===== src/rtl/spi_slave_word_packer.sv =====
// Packs a received SPI byte stream into 16-bit words, buffers them in a small FIFO
// and drains them to the SRAM FIFO controller over its write/hint handshake.
module spi_slave_word_packer #(
  parameter int unsigned DEPTH    = 4,
  parameter logic [7:0]  PAD_BYTE = 8'h00,
  parameter int unsigned CNT_W    = 16
) (
  input  logic                     clk,
  input  logic                     rst,
  input  logic [7:0]               byte_in,
  input  logic                     byte_valid,
  input  logic                     pkt_end,
  output logic                     slave_write,
  output logic [15:0]              slave_data_to_sram,
  input  logic                     slave_hint,
  output logic [$clog2(DEPTH):0]   buf_count,
  output logic                     busy,
  output logic                     overflow,
  output logic [CNT_W-1:0]         words_written
);

  localparam int unsigned PtrW = $clog2(DEPTH);
  localparam logic [PtrW:0] FullCount = (PtrW+1)'(DEPTH);

  typedef enum logic [1:0] {StIdle, StReq, StGap} state_e;

  state_e            state_q;
  logic [7:0]        hi_q;
  logic              partial_q;
  logic              pend_q;
  logic [15:0]       pend_word_q;
  logic [15:0]       mem [DEPTH];
  logic [PtrW-1:0]   wptr_q;
  logic [PtrW-1:0]   rptr_q;
  logic [PtrW:0]     count_q;
  logic              write_q;
  logic [15:0]       data_q;
  logic              overflow_q;
  logic [CNT_W-1:0]  words_q;

  logic full;
  logic push;
  logic pop;

  always_comb begin
    full = (count_q == FullCount);
    push = pend_q && !full;
    pop  = (state_q == StReq) && slave_hint;
  end

  // Byte pairing; a completed word sits in pend_word_q for one cycle before the push.
  always_ff @(posedge clk) begin
    if (rst) begin
      hi_q        <= 8'h00;
      partial_q   <= 1'b0;
      pend_q      <= 1'b0;
      pend_word_q <= 16'h0000;
    end else begin
      pend_q <= 1'b0;
      if (byte_valid) begin
        if (partial_q) begin
          pend_word_q <= {hi_q, byte_in};
          pend_q      <= 1'b1;
          partial_q   <= 1'b0;
        end else if (pkt_end) begin
          pend_word_q <= {byte_in, PAD_BYTE};
          pend_q      <= 1'b1;
          partial_q   <= 1'b0;
        end else begin
          hi_q      <= byte_in;
          partial_q <= 1'b1;
        end
      end else if (pkt_end && partial_q) begin
        pend_word_q <= {hi_q, PAD_BYTE};
        pend_q      <= 1'b1;
        partial_q   <= 1'b0;
      end
    end
  end

  always_ff @(posedge clk) begin
    if (push) begin
      mem[wptr_q] <= pend_word_q;
    end
  end

  always_ff @(posedge clk) begin
    if (rst) begin
      wptr_q     <= '0;
      rptr_q     <= '0;
      count_q    <= '0;
      overflow_q <= 1'b0;
    end else begin
      if (push) begin
        wptr_q <= wptr_q + 1'b1;
      end
      if (pend_q && full) begin
        overflow_q <= 1'b1;
      end
      if (pop) begin
        rptr_q <= rptr_q + 1'b1;
      end
      unique case ({push, pop})
        2'b10:   count_q <= count_q + 1'b1;
        2'b01:   count_q <= count_q - 1'b1;
        default: count_q <= count_q;
      endcase
    end
  end

  // GAP also makes the next IDLE decision so back-to-back words see a single low cycle.
  always_ff @(posedge clk) begin
    if (rst) begin
      state_q <= StIdle;
      write_q <= 1'b0;
      data_q  <= 16'h0000;
      words_q <= '0;
    end else begin
      unique case (state_q)
        StIdle: begin
          if (count_q != '0) begin
            data_q  <= mem[rptr_q];
            write_q <= 1'b1;
            state_q <= StReq;
          end
        end
        StReq: begin
          if (slave_hint) begin
            write_q <= 1'b0;
            words_q <= words_q + 1'b1;
            state_q <= StGap;
          end
        end
        StGap: begin
          if (count_q != '0) begin
            data_q  <= mem[rptr_q];
            write_q <= 1'b1;
            state_q <= StReq;
          end else begin
            state_q <= StIdle;
          end
        end
        default: begin
          write_q <= 1'b0;
          state_q <= StIdle;
        end
      endcase
    end
  end

  // A word waiting in pend_q still counts as held data for busy.
  always_comb begin
    slave_write        = write_q;
    slave_data_to_sram = data_q;
    buf_count          = count_q;
    overflow           = overflow_q;
    words_written      = words_q;
    busy               = (count_q != '0) || partial_q || pend_q || write_q;
  end

endmodule

===== config.mk =====
export PLATFORM = asap7
export DESIGN_NAME = spi_slave_word_packer
export DESIGN_NICKNAME = d
export VERILOG_FILES = /design/src/rtl/spi_slave_word_packer.sv
export SDC_FILE = /design/constraint.sdc
export NUM_CORES = 1
export LEC_CHECK = 0
export ABC_AREA = 1
export BUFFER_PORTS_ARGS = -buffer_cell BUFx2_ASAP7_75t_R
export CORE_UTILIZATION = 57
export CORNER = BC
export DETAILED_ROUTE_END_ITERATION = 16
export GPL_ROUTABILITY_DRIVEN = 0
export PLACE_DENSITY_LB_ADDON = 0.3
export SLEW_MARGIN = 15
export SYNTH_ARGS = -nofsm -noshare
export SYNTH_HDL_FRONTEND = slang
export SYNTH_SLANG_ARGS = --single-unit

===== constraint.sdc =====
# times in ps, capacitances in fF
create_clock -name clk -period 240 [get_ports clk]
set_input_delay 48 -clock clk [delete_from_list [all_inputs] [get_ports clk]]
set_output_delay 48 -clock clk [all_outputs]
set_load 0.5 [all_outputs]

==> report_table.html, run 1 <==
<table>
<tr><th>Metric</th><th>Value</th></tr>
<tr><th colspan="2">Route</th></tr>
<tr><td>Top routing layer in use</td><td>M5</td></tr>
<tr><td>Wire length per cell after detailed routing</td><td>1.739 um</td></tr>
<tr><td>DRC violation count after routing</td><td>0</td></tr>
<tr><td>Total wire length</td><td>1435 um</td></tr>
<tr><td>Detailed router's first-iteration violation count</td><td>86</td></tr>
<tr><td>Routed vias</td><td>5563</td></tr>
<tr><td>M2 routed wirelength after detailed routing</td><td>608 um</td></tr>
<tr><td>Number of nets still failing antenna checks after routing</td><td>0</td></tr>
<tr><td>Detailed-routed wire length on M3</td><td>653 um</td></tr>
<tr><td>Detailed-router iteration count before antenna repair</td><td>4</td></tr>
<tr><td>Detailed-route vias per instance</td><td>6.743</td></tr>
<tr><td>Routed wire length on M4</td><td>137 um</td></tr>
<tr><th colspan="2">Synth</th></tr>
<tr><td>Share of the synthesized area in the top cell type</td><td>0.4539</td></tr>
<tr><td>Number of cells produced by synthesis</td><td>670</td></tr>
<tr><td>Largest area contributor in the synthesized netlist</td><td>DFFHQNx1</td></tr>
<tr><td>Proportion of synthesized chip area in sequential cells</td><td>0.4539</td></tr>
<tr><td>Number of nets in the synthesized netlist</td><td>683</td></tr>
<tr><td>List of most frequent post-synthesis cells</td><td>133 x DFFHQNx1, 111 x AO21x1, 97 x NAND2x1</td></tr>
<tr><td>Proportion of synthesized flip-flops having asynchronous set or reset</td><td>0</td></tr>
<tr><td>Area of the mapped netlist</td><td>85.44 um2</td></tr>
<tr><td>Most used flip-flop cell after synthesis</td><td>DFFHQNx1</td></tr>
<tr><td>Post-synthesis cell type count</td><td>27</td></tr>
<tr><td>Mean Syn Cell Area</td><td>0.1275 um2</td></tr>
<tr><td>Yosys warnings</td><td>1</td></tr>
<tr><td>Most repeated cell in the gate-level netlist after synthesis</td><td>DFFHQNx1</td></tr>
<tr><td>#FFs+latches synth</td><td>133</td></tr>
<tr><td>Top post-synthesis cells by area</td><td>DFFHQNx1 45%, AO21x1 11%, NAND2x1 9.9%</td></tr>
<tr><th colspan="2">STA</th></tr>
<tr><td>Total setup violations reported at the end of the flow</td><td>0</td></tr>
<tr><td>Final clock period utilization by the worst path</td><td>0.9134</td></tr>
<tr><td>Max Transition Viols Final</td><td>0</td></tr>
<tr><td>RSZ-0062 raised after global routing</td><td>false</td></tr>
<tr><td>Max-Slew Margin vs Limit</td><td>0.7074</td></tr>
<tr><td>Smallest setup slack after layout</td><td>20.77 ps</td></tr>
<tr><td>Transition at the pin with the smallest max-transition slack</td><td>93.64 ps</td></tr>
<tr><td>Top achievable clock speed</td><td>4561 MHz</td></tr>
<tr><td>Final Critical Period</td><td>219.2 ps</td></tr>
<tr><td>Sum of negative setup slack</td><td>0 ps</td></tr>
<tr><td>Worst clock skew on the final layout</td><td>4.129 ps</td></tr>
<tr><td>Final Hold Viols</td><td>0</td></tr>
<tr><th colspan="2">Flow run</th></tr>
<tr><td>Max cap viols</td><td>0</td></tr>
<tr><th colspan="2">Placed design</th></tr>
<tr><td>Detailed-placement wirelength estimate</td><td>1033 um</td></tr>
<tr><td>PortBufs</td><td>50</td></tr>
<tr><td>Pre-CTS WS</td><td>41.43 ps</td></tr>
<tr><th colspan="2">Critical path</th></tr>
<tr><td>Worst setup SP type</td><td>register</td></tr>
<tr><td>Critical Path Fanout Max</td><td>4</td></tr>
<tr><td>CP endpoint kind</td><td>primary output</td></tr>
<tr><td>WP data arrival</td><td>171 ps</td></tr>
<tr><td>Critical Path RT</td><td>192 ps</td></tr>
<tr><td>Startpoint-to-endpoint class of the critical path</td><td>register to primary output</td></tr>
<tr><th colspan="2">Clock network</th></tr>
<tr><td>Clk Tree Root Cell</td><td>BUFx4</td></tr>
<tr><td>Number of buffers inserted for hold repair after clock tree synthesis</td><td>0</td></tr>
<tr><td>TritonCTS buffer count</td><td>17</td></tr>
<tr><td>Clock net sink count</td><td>133</td></tr>
<tr><td>Number of H-tree levels</td><td>4</td></tr>
<tr><td>PostCTS Resize Cnt</td><td>0</td></tr>
<tr><td># Post-CTS Setup Buffers</td><td>0</td></tr>
<tr><td>Buffer levels on the longest clock path</td><td>2</td></tr>
<tr><td>CTS tree</td><td>built</td></tr>
<tr><td>Clock latency reported for the late side of the worst-skew pair</td><td>62 ps</td></tr>
<tr><td>Clock-pin slew on the worst setup and hold paths</td><td>12 ps</td></tr>
<tr><th colspan="2">Power</th></tr>
<tr><td>Standby leakage power</td><td>59.92 nW</td></tr>
<tr><td>Power share of the combinational group</td><td>0.228</td></tr>
<tr><td>Clock share of power</td><td>0.310</td></tr>
<tr><td>Sequential cell fraction of total power</td><td>0.462</td></tr>
<tr><td>Pwr Density</td><td>27220 nW/um2</td></tr>
<tr><td>Switch share</td><td>0.2543</td></tr>
<tr><td>Int Pwr</td><td>1.937 mW</td></tr>
<tr><td>Switching power of the nets</td><td>0.6606 mW</td></tr>
<tr><td>Maximum vdd ir drop</td><td>0.007233 V</td></tr>
<tr><th colspan="2">Global route</th></tr>
<tr><td>Vias in the first global route</td><td>5131</td></tr>
<tr><td>Wire length of the first global-routing pass</td><td>2388 um</td></tr>
<tr><td>Total gr overflow</td><td>0</td></tr>
<tr><td>Overall track demand over capacity in global routing</td><td>0.09193</td></tr>
<tr><td>Maximum number of pins on one net before global-route repair</td><td>33</td></tr>
<tr><th colspan="2">Cells and area</th></tr>
<tr><td>Growth of design area from synthesis to finish</td><td>11.71%</td></tr>
<tr><td>Proportion of layout cells with a drive suffix above 1</td><td>0.3034</td></tr>
<tr><td>Nets@finish</td><td>737</td></tr>
<tr><td>Number of inserted diodes</td><td>0</td></tr>
<tr><th colspan="2">Die</th></tr>
<tr><td>IO Pins</td><td>51</td></tr>
<tr><td>Core footprint</td><td>148.3 um2</td></tr>
<tr><td>Initial Utilization</td><td>0.5762</td></tr>
<tr><td>Width of the die</td><td>14.24 um</td></tr>
<tr><td>Vert. Die Dim</td><td>14.24 um</td></tr>
<tr><td>Die footprint</td><td>202.9 um2</td></tr>
<tr><td>Number of placement rows</td><td>45</td></tr>
<tr><th colspan="2">Run status</th></tr>
<tr><td>Run status</td><td>finished clean</td></tr>
<tr><th colspan="2">Min path</th></tr>
<tr><td>Class of the most critical hold timing path</td><td>primary input to register</td></tr>
</table>
==> per-stage QoR <==
step	cell area (um2)	cells	utilization	power, mW	hold WS, ps
2_1_floorplan	85.44	670	-	1.721	38.06
3_3_place_gp	90.83	795	0.6126	1.809	39.36
5_1_grt	95.44	825	0.6437	2.667	1.709
4_1_cts	95.44	825	0.6437	2.606	2.373
6_report	95.44	825	0.6437	2.597	2.459
3_5_place_dp	90.83	795	0.6126	1.816	40.68
==> cell families after synthesis <==
family | share of synthesized area
fa+ha+maj | 0.001536
xor+xnor | 0.001877
simple gates | 0.1961
buf+inv | 0.07952
flops | 0.4539
compound gates | 0.2671
==> layout by cell type, fill, tap and decap left out <==
master and instances:
DFFHQNx1 133, AO21x1 111, NAND2x1 97, INVx1 86
OA21x2 77, BUFx2 56, NOR2x1 37, AND2x2 27
AO22x1 16, BUFx10 16, BUFx3 11, OA211x2 9
AND3x1 8, AOI21x1 8, OAI21x1 7, BUFx6f 7
NAND2x2 5, INVx2 3, NAND3x1 3, INVx3 3
BUFx4f 3, NOR2x2 2, AOI211x1 2, OR5x1 1
MAJx2 1, XOR2x2 1, NOR3x1 1, OR3x1 1
OR4x1 1, BUFx4 1, BUFx12 1
==> layout make-up <==
class	count	area (um2)
Timing Repair Buffer	68	5.628
Sequential cell	133	38.78
Tap cell	90	2.624
Inverter	89	3.937
Multi-Input combinational cell	415	39.86
Clock buffer	27	4.389
Clock inverter	3	0.2187
Fill cell	793	52.84
==> state kept, by name, summed over array words and instances, names as in the netlist <==
| name | flops |
|---|---|
| hi_q | 8 |
| rptr_q | 2 |
| buf_count | 3 |
| pend_q | 1 |
| slave_write | 1 |
| pend_word_q | 16 |
| slave_data_to_sram | 16 |
| wptr_q | 2 |
| partial_q | 1 |
| state_q | 2 |
| words_written | 16 |
| mem | 64 |
| overflow | 1 |
==> power groups by stage <==
stage                     Sequential, mW  Combinational [mW]  Clock (mW)
after floorplan                     1.21               0.509           0
after detailed placement            1.22               0.593           0
after global routing                1.21               0.624       0.835
final                               1.20               0.592       0.806
after CTS                           1.20               0.595       0.812
after global placement              1.22               0.588           0
==> worst paths after layout <==
check / to / depth (start not counted) / start / slack, ps
worst min register to register: words_written[9] / 1 / words_written[9] / 41
worst max-delay path: busy / 3 / partial_q / 21
worst max register to register: mem[3][12] / 7 / buf_count[0] / 44
worst min-delay path: pend_word_q[1] / 2 / byte_in[1] / 2
==> critical path, stage by stage (launching register included) <==
cell      delay [ps]
DFFHQNx1          42
INVx1             18
OR5x1             35
BUFx2             14
==> layer usage <==
metal / global-route usage / up-vias
M1: - / 2281
M2: 0.2281 / 2959
M3: 0.1651 / 278
M4: 0.02975 / 45
M5: 0.02977 / 0
M6: 0 / 0
M7: 0 / -
Note: power is estimated with default switching activity, not from simulation.
==> inputs of run 2 (changes only) <==
Settings changed: CTS_BUF_LIST set to BUFx16f_ASAP7_75t_R.
==> run 2 against run 1 <==
  * Core utilization is 1.1 points higher
  * Wire length is 2.2% higher
  * Largest cell class unchanged
  * Count of clock-buffer cells in the layout is 10 lower
==> report_table.html, run 2 (same netlist as run 1, synthesis figures left out) <==
<table>
<tr><th>Metric</th><th>Value</th></tr>
<tr><th colspan="2">Placed design</th></tr>
<tr><td>Instance area at placement</td><td>90.83 um2 (unchanged)</td></tr>
<tr><td>PortBufs</td><td>50 (unchanged)</td></tr>
<tr><td>Detailed-placement wirelength estimate</td><td>1033 um (unchanged)</td></tr>
<tr><th colspan="2">Die</th></tr>
<tr><td>Initial Utilization</td><td>0.5762 (unchanged)</td></tr>
<tr><td>Width of the die</td><td>14.24 um (unchanged)</td></tr>
<tr><td>IO Pins</td><td>51 (unchanged)</td></tr>
<tr><td>Number of placement rows</td><td>45 (unchanged)</td></tr>
<tr><td>Core footprint</td><td>148.3 um2 (unchanged)</td></tr>
<tr><td>Die footprint</td><td>202.9 um2 (unchanged)</td></tr>
<tr><td>Vert. Die Dim</td><td>14.24 um (unchanged)</td></tr>
<tr><th colspan="2">Clock network</th></tr>
<tr><td>Clock latency reported for the late side of the worst-skew pair</td><td>47 ps (-15 ps)</td></tr>
<tr><td>Number of H-tree levels</td><td>4 (unchanged)</td></tr>
<tr><td>Clock-pin slew on the worst setup and hold paths</td><td>9 ps (-2 ps)</td></tr>
<tr><td>PostCTS Resize Cnt</td><td>0 (unchanged)</td></tr>
<tr><td>Number of buffers inserted for hold repair after clock tree synthesis</td><td>0 (unchanged)</td></tr>
<tr><td>Clock net sink count</td><td>133 (unchanged)</td></tr>
<tr><td>Buffer levels on the longest clock path</td><td>2 (unchanged)</td></tr>
<tr><td>Clk Tree Root Cell</td><td>BUFx16f</td></tr>
<tr><td># Post-CTS Setup Buffers</td><td>0 (unchanged)</td></tr>
<tr><td>CTS tree</td><td>built</td></tr>
<tr><td>TritonCTS buffer count</td><td>17 (unchanged)</td></tr>
<tr><th colspan="2">STA</th></tr>
<tr><td>RSZ-0062 raised after global routing</td><td>false</td></tr>
<tr><td>Sum of negative setup slack</td><td>0 ps (unchanged)</td></tr>
<tr><td>Worst clock skew on the final layout</td><td>4.957 ps (+0.8278 ps)</td></tr>
<tr><td>Total setup violations reported at the end of the flow</td><td>0 (unchanged)</td></tr>
<tr><td>Transition at the pin with the smallest max-transition slack</td><td>94.85 ps (+1.205 ps)</td></tr>
<tr><td>Max Transition Viols Final</td><td>0 (unchanged)</td></tr>
<tr><td>Top achievable clock speed</td><td>4926 MHz (+8.0%)</td></tr>
<tr><td>Final Hold Viols</td><td>0 (unchanged)</td></tr>
<tr><td>Max-Slew Margin vs Limit</td><td>0.7036 (-0.003767)</td></tr>
<tr><td>Final Critical Period</td><td>203.0 ps (-16.21 ps)</td></tr>
<tr><td>Final clock period utilization by the worst path</td><td>0.8459 (-0.06753)</td></tr>
<tr><th colspan="2">Critical path</th></tr>
<tr><td>CP endpoint kind</td><td>primary output</td></tr>
<tr><td>Worst path cell trace</td><td>INVx1, OR5x1, BUFx2</td></tr>
<tr><td>Critical Path Fanout Max</td><td>4 (unchanged)</td></tr>
<tr><td>Startpoint-to-endpoint class of the critical path</td><td>register to primary output</td></tr>
<tr><td>WP data arrival</td><td>155 ps (-16 ps)</td></tr>
<tr><td>Largest stage delay, worst path</td><td>41 ps (about the same)</td></tr>
<tr><td>Crit-path slowest cell</td><td>DFFHQNx1</td></tr>
<tr><td>Dominant delay contributor by cell family on the critical path</td><td>flip-flops</td></tr>
<tr><td>Worst setup SP type</td><td>register</td></tr>
<tr><td>Buf/Inv on CP</td><td>2 (unchanged)</td></tr>
<tr><td>Critical Path RT</td><td>192 ps (about the same)</td></tr>
<tr><th colspan="2">Cells and area</th></tr>
<tr><td>Final Instance Area</td><td>97.00 um2 (+1.6%)</td></tr>
<tr><td>Register with the most flip-flops</td><td>mem</td></tr>
<tr><td>Proportion of layout cells with a drive suffix above 1</td><td>0.2952 (-0.008163)</td></tr>
<tr><td>Nets@finish</td><td>737 (unchanged)</td></tr>
<tr><td>Commonest cells after routing, fill and taps aside</td><td>133 x DFFHQNx1, 111 x AO21x1, 97 x NAND2x1, 92 x INVx1, 77 x OA21x2</td></tr>
<tr><td>Utilization of the core after routing</td><td>0.6542 (+0.01052)</td></tr>
<tr><td>Growth of design area from synthesis to finish</td><td>13.53%</td></tr>
<tr><td>Leading cell type in the layout, fill and taps excluded</td><td>DFFHQNx1</td></tr>
<tr><td>Number of inserted diodes</td><td>0 (unchanged)</td></tr>
<tr><td>Max reg flops</td><td>64 (unchanged)</td></tr>
<tr><th colspan="2">Power</th></tr>
<tr><td>Pwr Density</td><td>29160 nW/um2 (+7.1%)</td></tr>
<tr><td>Maximum vdd ir drop</td><td>0.007119 V (-1.6%)</td></tr>
<tr><td>Standby leakage power</td><td>61.74 nW (+3.0%)</td></tr>
<tr><th colspan="2">Route</th></tr>
<tr><td>Number of nets still failing antenna checks after routing</td><td>0 (unchanged)</td></tr>
<tr><td>Wire length per cell after detailed routing</td><td>1.777 um (+2.2%)</td></tr>
<tr><td>Total wire length</td><td>1466 um (+2.2%)</td></tr>
<tr><td>Routed vias</td><td>5623 (+1.1%)</td></tr>
<tr><td>Detailed router's first-iteration violation count</td><td>56 (-35%)</td></tr>
<tr><td>Detailed-route vias per instance</td><td>6.816 (+1.1%)</td></tr>
<tr><td>DRC violation count after routing</td><td>0 (unchanged)</td></tr>
<tr><td>Detailed-router iteration count before antenna repair</td><td>4 (unchanged)</td></tr>
<tr><th colspan="2">Global route</th></tr>
<tr><td>Total gr overflow</td><td>0 (unchanged)</td></tr>
<tr><td>Maximum number of pins on one net before global-route repair</td><td>33 (unchanged)</td></tr>
<tr><td>Vias in the first global route</td><td>5158 (+0.53%)</td></tr>
<tr><td>Wire length of the first global-routing pass</td><td>2416 um (+1.2%)</td></tr>
<tr><td>Overall track demand over capacity in global routing</td><td>0.09390 (+0.001974)</td></tr>
<tr><th colspan="2">Flow run</th></tr>
<tr><td>Max cap viols</td><td>0 (unchanged)</td></tr>
<tr><th colspan="2">Min path</th></tr>
<tr><td>Class of the most critical hold timing path</td><td>primary input to register</td></tr>
<tr><th colspan="2">Run status</th></tr>
<tr><td>Run status</td><td>finished clean</td></tr>
</table>
## run 2: cell count changes in the layout (fill, tap and decap cells not counted)
cell     previous run  this run
BUFx2              56        50
INVx2               3         7
BUFx10             16         0
BUFx4               1         0
BUFx12              1         0
BUFx4f              3         0
BUFx16f             0        17
INVx1              86        92
## run 2: worst paths after layout
path	slack, ps	depth (start not counted)	start	end
worst min register to register	41	1	words_written[9]	words_written[9]
worst max-delay path	37	3	partial_q	busy
worst max register to register	41	7	buf_count[0]	mem[3][3]
worst min-delay path	18	2	byte_in[7]	pend_word_q[7]
## run 2: final cells by class
cell class	instances	area, um2
fill	796	51.28
timing repair buffer	68	5.628
clock buffer	17	5.453
sequential	133	38.78
multi-input combinational	415	39.86
clock inverter	13	0.7144
tap	90	2.624
inverter	89	3.937
## run 2: stage by stage
stage / std cells / power [mW] / worst slack (ps) / hold WS (ps)
CTS: 825 / 2.837 / 34.82 / 16.93
global placement: 795 / 1.809 / 45.08 / 39.36
detailed placement: 795 / 1.816 / 41.43 / 40.68
floorplan: 670 / 1.721 / 47.50 / 38.06
finish: 825 / 2.828 / 36.98 / 18.44
global route: 825 / 2.901 / 30.66 / 17.39
## run 2: report_power, final
| group | switching [mW] | internal, mW | total [mW] |
|---|---|---|---|
| sequential | 0.102 | 1.10 | 1.20 |
| combinational | 0.243 | 0.351 | 0.594 |
| clock | 0.370 | 0.660 | 1.03 |
## run 2: per-layer routing
metal  track usage  vias up  wire, um
M1               -     2281         -
M2          0.2288     3033       622
M3          0.1699      265       671
M4         0.03275       44       134
M5         0.03102        0        39
M6               0        0         0
M7               0        -         0
==> inputs of run 3 (changes only) <==
Settings changed: CORE_UTILIZATION 57 to 54.
Clock period 240 ps to 170 ps, I/O delays scaled along.
==> run 3 against run 2 <==
  * The run now ends with negative setup slack unresolved
  * Worst hold slack got worse by 14 ps
  * Die area up 4.8%
  * Power up 51%
  * Sequential cell count unchanged
  * Count of clock-buffer cells in the layout grew 1
  * Core utilization rose by 3.0 points
  * First-iteration DRC count is 25% higher
  * Sequential power rose by 45%
  * Setup slack worse by 62 ps
  * Largest cell class unchanged
==> report_table.html, run 3 (same netlist as run 1, synthesis figures left out) <==
<table>
<tr><th>Metric</th><th>Value</th></tr>
<tr><th colspan="2">Run status</th></tr>
<tr><td>Run status</td><td>finished with violations</td></tr>
<tr><td>Violations in the final reports</td><td>negative setup slack</td></tr>
<tr><th colspan="2">STA</th></tr>
<tr><td>Final clock period utilization by the worst path</td><td>1.147</td></tr>
<tr><td>Sum of negative setup slack</td><td>-1396 ps (-1396 ps)</td></tr>
<tr><td>Total setup violations reported at the end of the flow</td><td>91 (+91)</td></tr>
<tr><td>Worst clock skew on the final layout</td><td>10.15 ps (+5.190 ps)</td></tr>
<tr><td>Final Hold Viols</td><td>0 (unchanged)</td></tr>
<tr><td>WHS</td><td>4.293 ps (-14.14 ps)</td></tr>
<tr><td>Top achievable clock speed</td><td>5127 MHz</td></tr>
<tr><td>Final Critical Period</td><td>195.0 ps</td></tr>
<tr><td>Smallest setup slack after layout</td><td>-25.04 ps (-62.02 ps)</td></tr>
<tr><td>Transition at the pin with the smallest max-transition slack</td><td>62.16 ps (-32.69 ps)</td></tr>
<tr><td>RSZ-0062 raised after global routing</td><td>true</td></tr>
<tr><td>Max Transition Viols Final</td><td>0 (unchanged)</td></tr>
<tr><td>Max-Slew Margin vs Limit</td><td>0.8058 (+0.1022)</td></tr>
<tr><th colspan="2">Critical path</th></tr>
<tr><td>Reg-to-reg critical path startpoint</td><td>buf_count[1]</td></tr>
<tr><td>Critical Path Fanout Max</td><td>2 (-2)</td></tr>
<tr><td>Dominant delay contributor by cell family on the critical path</td><td>flip-flops</td></tr>
<tr><td>WP data arrival</td><td>161 ps (+6 ps)</td></tr>
<tr><td>Register-to-register path setup slack</td><td>-21 ps (-63 ps)</td></tr>
<tr><td>CP endpoint kind</td><td>primary output</td></tr>
<tr><td>Largest stage delay, worst path</td><td>45 ps (+4 ps)</td></tr>
<tr><td>Logic depth of the worst register-to-register path</td><td>8 (+1)</td></tr>
<tr><td>Critical Path RT</td><td>136 ps (-56 ps)</td></tr>
<tr><td>Startpoint-to-endpoint class of the critical path</td><td>register to primary output</td></tr>
<tr><td>Worst flop-to-flop path endpoint</td><td>mem[0][8]</td></tr>
<tr><td>Worst path cell trace</td><td>NAND2x2, BUFx6f, OR5x1, BUFx3</td></tr>
<tr><td>Worst setup SP type</td><td>register</td></tr>
<tr><td>Buf/Inv on CP</td><td>2 (unchanged)</td></tr>
<tr><td>Crit-path slowest cell</td><td>DFFHQNx2</td></tr>
<tr><th colspan="2">Cells and area</th></tr>
<tr><td>Number of cells in the finished layout apart from fillers</td><td>872 (+5.7%)</td></tr>
<tr><td>Leading cell type in the layout, fill and taps excluded</td><td>DFFHQNx1</td></tr>
<tr><td>Register with the most flip-flops</td><td>mem</td></tr>
<tr><td>Commonest cells after routing, fill and taps aside</td><td>132 x DFFHQNx1, 111 x AO21x1, 83 x INVx1, 77 x OA21x2, 62 x NAND2x2</td></tr>
<tr><td>Nets@finish</td><td>780 (+5.8%)</td></tr>
<tr><td>Max reg flops</td><td>64 (unchanged)</td></tr>
<tr><td>Layout filler cell count</td><td>734 (-7.8%)</td></tr>
<tr><td>Proportion of layout cells with a drive suffix above 1</td><td>0.4282 (+0.1330)</td></tr>
<tr><td>Number of inserted diodes</td><td>0 (unchanged)</td></tr>
<tr><td>Growth of design area from synthesis to finish</td><td>24.61%</td></tr>
<tr><td>Utilization of the core after routing</td><td>0.6842 (+0.03004)</td></tr>
<tr><td>Final Instance Area</td><td>106.5 um2 (+9.8%)</td></tr>
<tr><th colspan="2">Flow run</th></tr>
<tr><td>Max cap viols</td><td>0 (unchanged)</td></tr>
<tr><th colspan="2">Power</th></tr>
<tr><td>Maximum vdd ir drop</td><td>0.01251 V (+76%)</td></tr>
<tr><td>Overall power of the completed layout</td><td>4.283 mW (+51%)</td></tr>
<tr><td>Clock share of power</td><td>0.371 (+0.007)</td></tr>
<tr><td>Int Pwr</td><td>3.148 mW (+49%)</td></tr>
<tr><td>Pwr Density</td><td>40230 nW/um2 (+38%)</td></tr>
<tr><td>Switch share</td><td>0.2650 (+0.01226)</td></tr>
<tr><td>Power share of the combinational group</td><td>0.223 (+0.013)</td></tr>
<tr><td>Standby leakage power</td><td>74.55 nW (+21%)</td></tr>
<tr><td>Switching power of the nets</td><td>1.135 mW (+59%)</td></tr>
<tr><td>Sequential cell fraction of total power</td><td>0.405 (-0.021)</td></tr>
<tr><th colspan="2">Route</th></tr>
<tr><td>DRC violation count after routing</td><td>0 (unchanged)</td></tr>
<tr><td>Number of nets still failing antenna checks after routing</td><td>0 (unchanged)</td></tr>
<tr><td>Total wire length</td><td>1548 um (+5.6%)</td></tr>
<tr><td>Detailed-route vias per instance</td><td>6.601 (-3.2%)</td></tr>
<tr><td>Detailed-router iteration count before antenna repair</td><td>3 (-1)</td></tr>
<tr><td>Routed vias</td><td>5756 (+2.4%)</td></tr>
<tr><td>Wire length per cell after detailed routing</td><td>1.775 um (about the same)</td></tr>
<tr><td>Detailed router's first-iteration violation count</td><td>70 (+25%)</td></tr>
<tr><th colspan="2">Clock network</th></tr>
<tr><td>Clk Tree Root Cell</td><td>BUFx16f</td></tr>
<tr><td>Number of H-tree levels</td><td>4 (unchanged)</td></tr>
<tr><td>Buffer levels on the longest clock path</td><td>2 (unchanged)</td></tr>
<tr><td>Clock-pin slew on the worst setup and hold paths</td><td>9 ps (about the same)</td></tr>
<tr><td>Clock net sink count</td><td>133 (unchanged)</td></tr>
<tr><td>Clock latency reported for the late side of the worst-skew pair</td><td>51 ps (+4 ps)</td></tr>
<tr><td>TritonCTS buffer count</td><td>17 (unchanged)</td></tr>
<tr><td>CTS tree</td><td>built</td></tr>
<tr><th colspan="2">Placed design</th></tr>
<tr><td>Number of cells in the design after placement</td><td>821 (+3.3%)</td></tr>
<tr><td>PortBufs</td><td>50 (unchanged)</td></tr>
<tr><td>Instance area at placement</td><td>93.57 um2 (+3.0%)</td></tr>
<tr><td>Detailed-placement wirelength estimate</td><td>1085 um (+4.9%)</td></tr>
<tr><td>Pre-CTS WS</td><td>-5.069 ps (-46.50 ps)</td></tr>
<tr><th colspan="2">Min path</th></tr>
<tr><td>Number of instances on the worst hold path</td><td>2 (unchanged)</td></tr>
<tr><td>Destination of the worst hold path</td><td>pend_word_q[6]</td></tr>
<tr><td>Class of the most critical hold timing path</td><td>primary input to register</td></tr>
<tr><td>Hold Startpoint</td><td>byte_in[6]</td></tr>
<tr><th colspan="2">Global route</th></tr>
<tr><td>Maximum number of pins on one net before global-route repair</td><td>29 (-12%)</td></tr>
<tr><td>Vias in the first global route</td><td>5348 (+3.7%)</td></tr>
<tr><td>Overall track demand over capacity in global routing</td><td>0.08962 (-0.004278)</td></tr>
<tr><td>Total gr overflow</td><td>0 (unchanged)</td></tr>
<tr><td>Wire length of the first global-routing pass</td><td>2464 um (+2.0%)</td></tr>
<tr><th colspan="2">Die</th></tr>
<tr><td>IO Pins</td><td>51 (unchanged)</td></tr>
<tr><td>Width of the die</td><td>14.58 um (+2.4%)</td></tr>
<tr><td>Initial Utilization</td><td>0.5491 (-0.02710)</td></tr>
<tr><td>Number of placement rows</td><td>46 (+2.2%)</td></tr>
<tr><td>Die footprint</td><td>212.5 um2 (+4.8%)</td></tr>
<tr><td>Core footprint</td><td>155.6 um2 (+4.9%)</td></tr>
<tr><td>Vert. Die Dim</td><td>14.58 um (+2.4%)</td></tr>
</table>
run 3: cell types whose count changed in the layout (fill, tap and decap cells not counted), sizes merged:
cell	previous run	this run
INV	102	103
BUF	85	129
run 3: power by group through the flow:
stage / clock (mW) / combinational, mW / sequential [mW]
after detailed placement: 0 / 0.871 / 1.72
final: 1.59 / 0.957 / 1.74
after CTS: 1.59 / 0.896 / 1.70
after global placement: 0 / 0.860 / 1.72
after global routing: 1.64 / 1.00 / 1.75
after floorplan: 0 / 0.736 / 1.71
run 3: cell type report:
cell class | count | area, um2 | area share
clock buffer | 18 | 5.774 | 0.05423
clock inverter | 14 | 1.050 | 0.009860
inverter | 89 | 4.039 | 0.03793
multi-input combinational | 415 | 43.67 | 0.4102
sequential | 133 | 38.80 | 0.3644
tap | 92 | 2.683 | 0.02520
timing repair buffer | 111 | 10.45 | 0.09819
run 3: how the worst max path moves through the flow:
stage                 startpoint          endpoint  slack, ps  cells past startpoint
detailed placement    state_q[0]  words_written[8]         -5                      9
global route        buf_count[2]              busy        -27                      4
floorplan           buf_count[0]         mem[3][1]        -18                      7
finish              buf_count[0]              busy        -25                      4
CTS                 buf_count[0]              busy        -20                      4
global placement      state_q[0]  words_written[8]         -1                      9
run 3: per-layer routing:
layer,wire (um),vias up,global-route usage
M7,0,-,0
M6,0,0,0
M5,31,0,0.02864
M4,143,39,0.02860
M3,749,273,0.1694
M2,624,3075,0.2123
M1,-,2369,-
run 3: repair_timing:
action,4_1_cts,5_1_grt
resized for setup,13,79
hold buffers,0,0
setup buffers,7,5
pin swaps,9,18
cloned,0,8
endpoints found under the setup margin,6,97
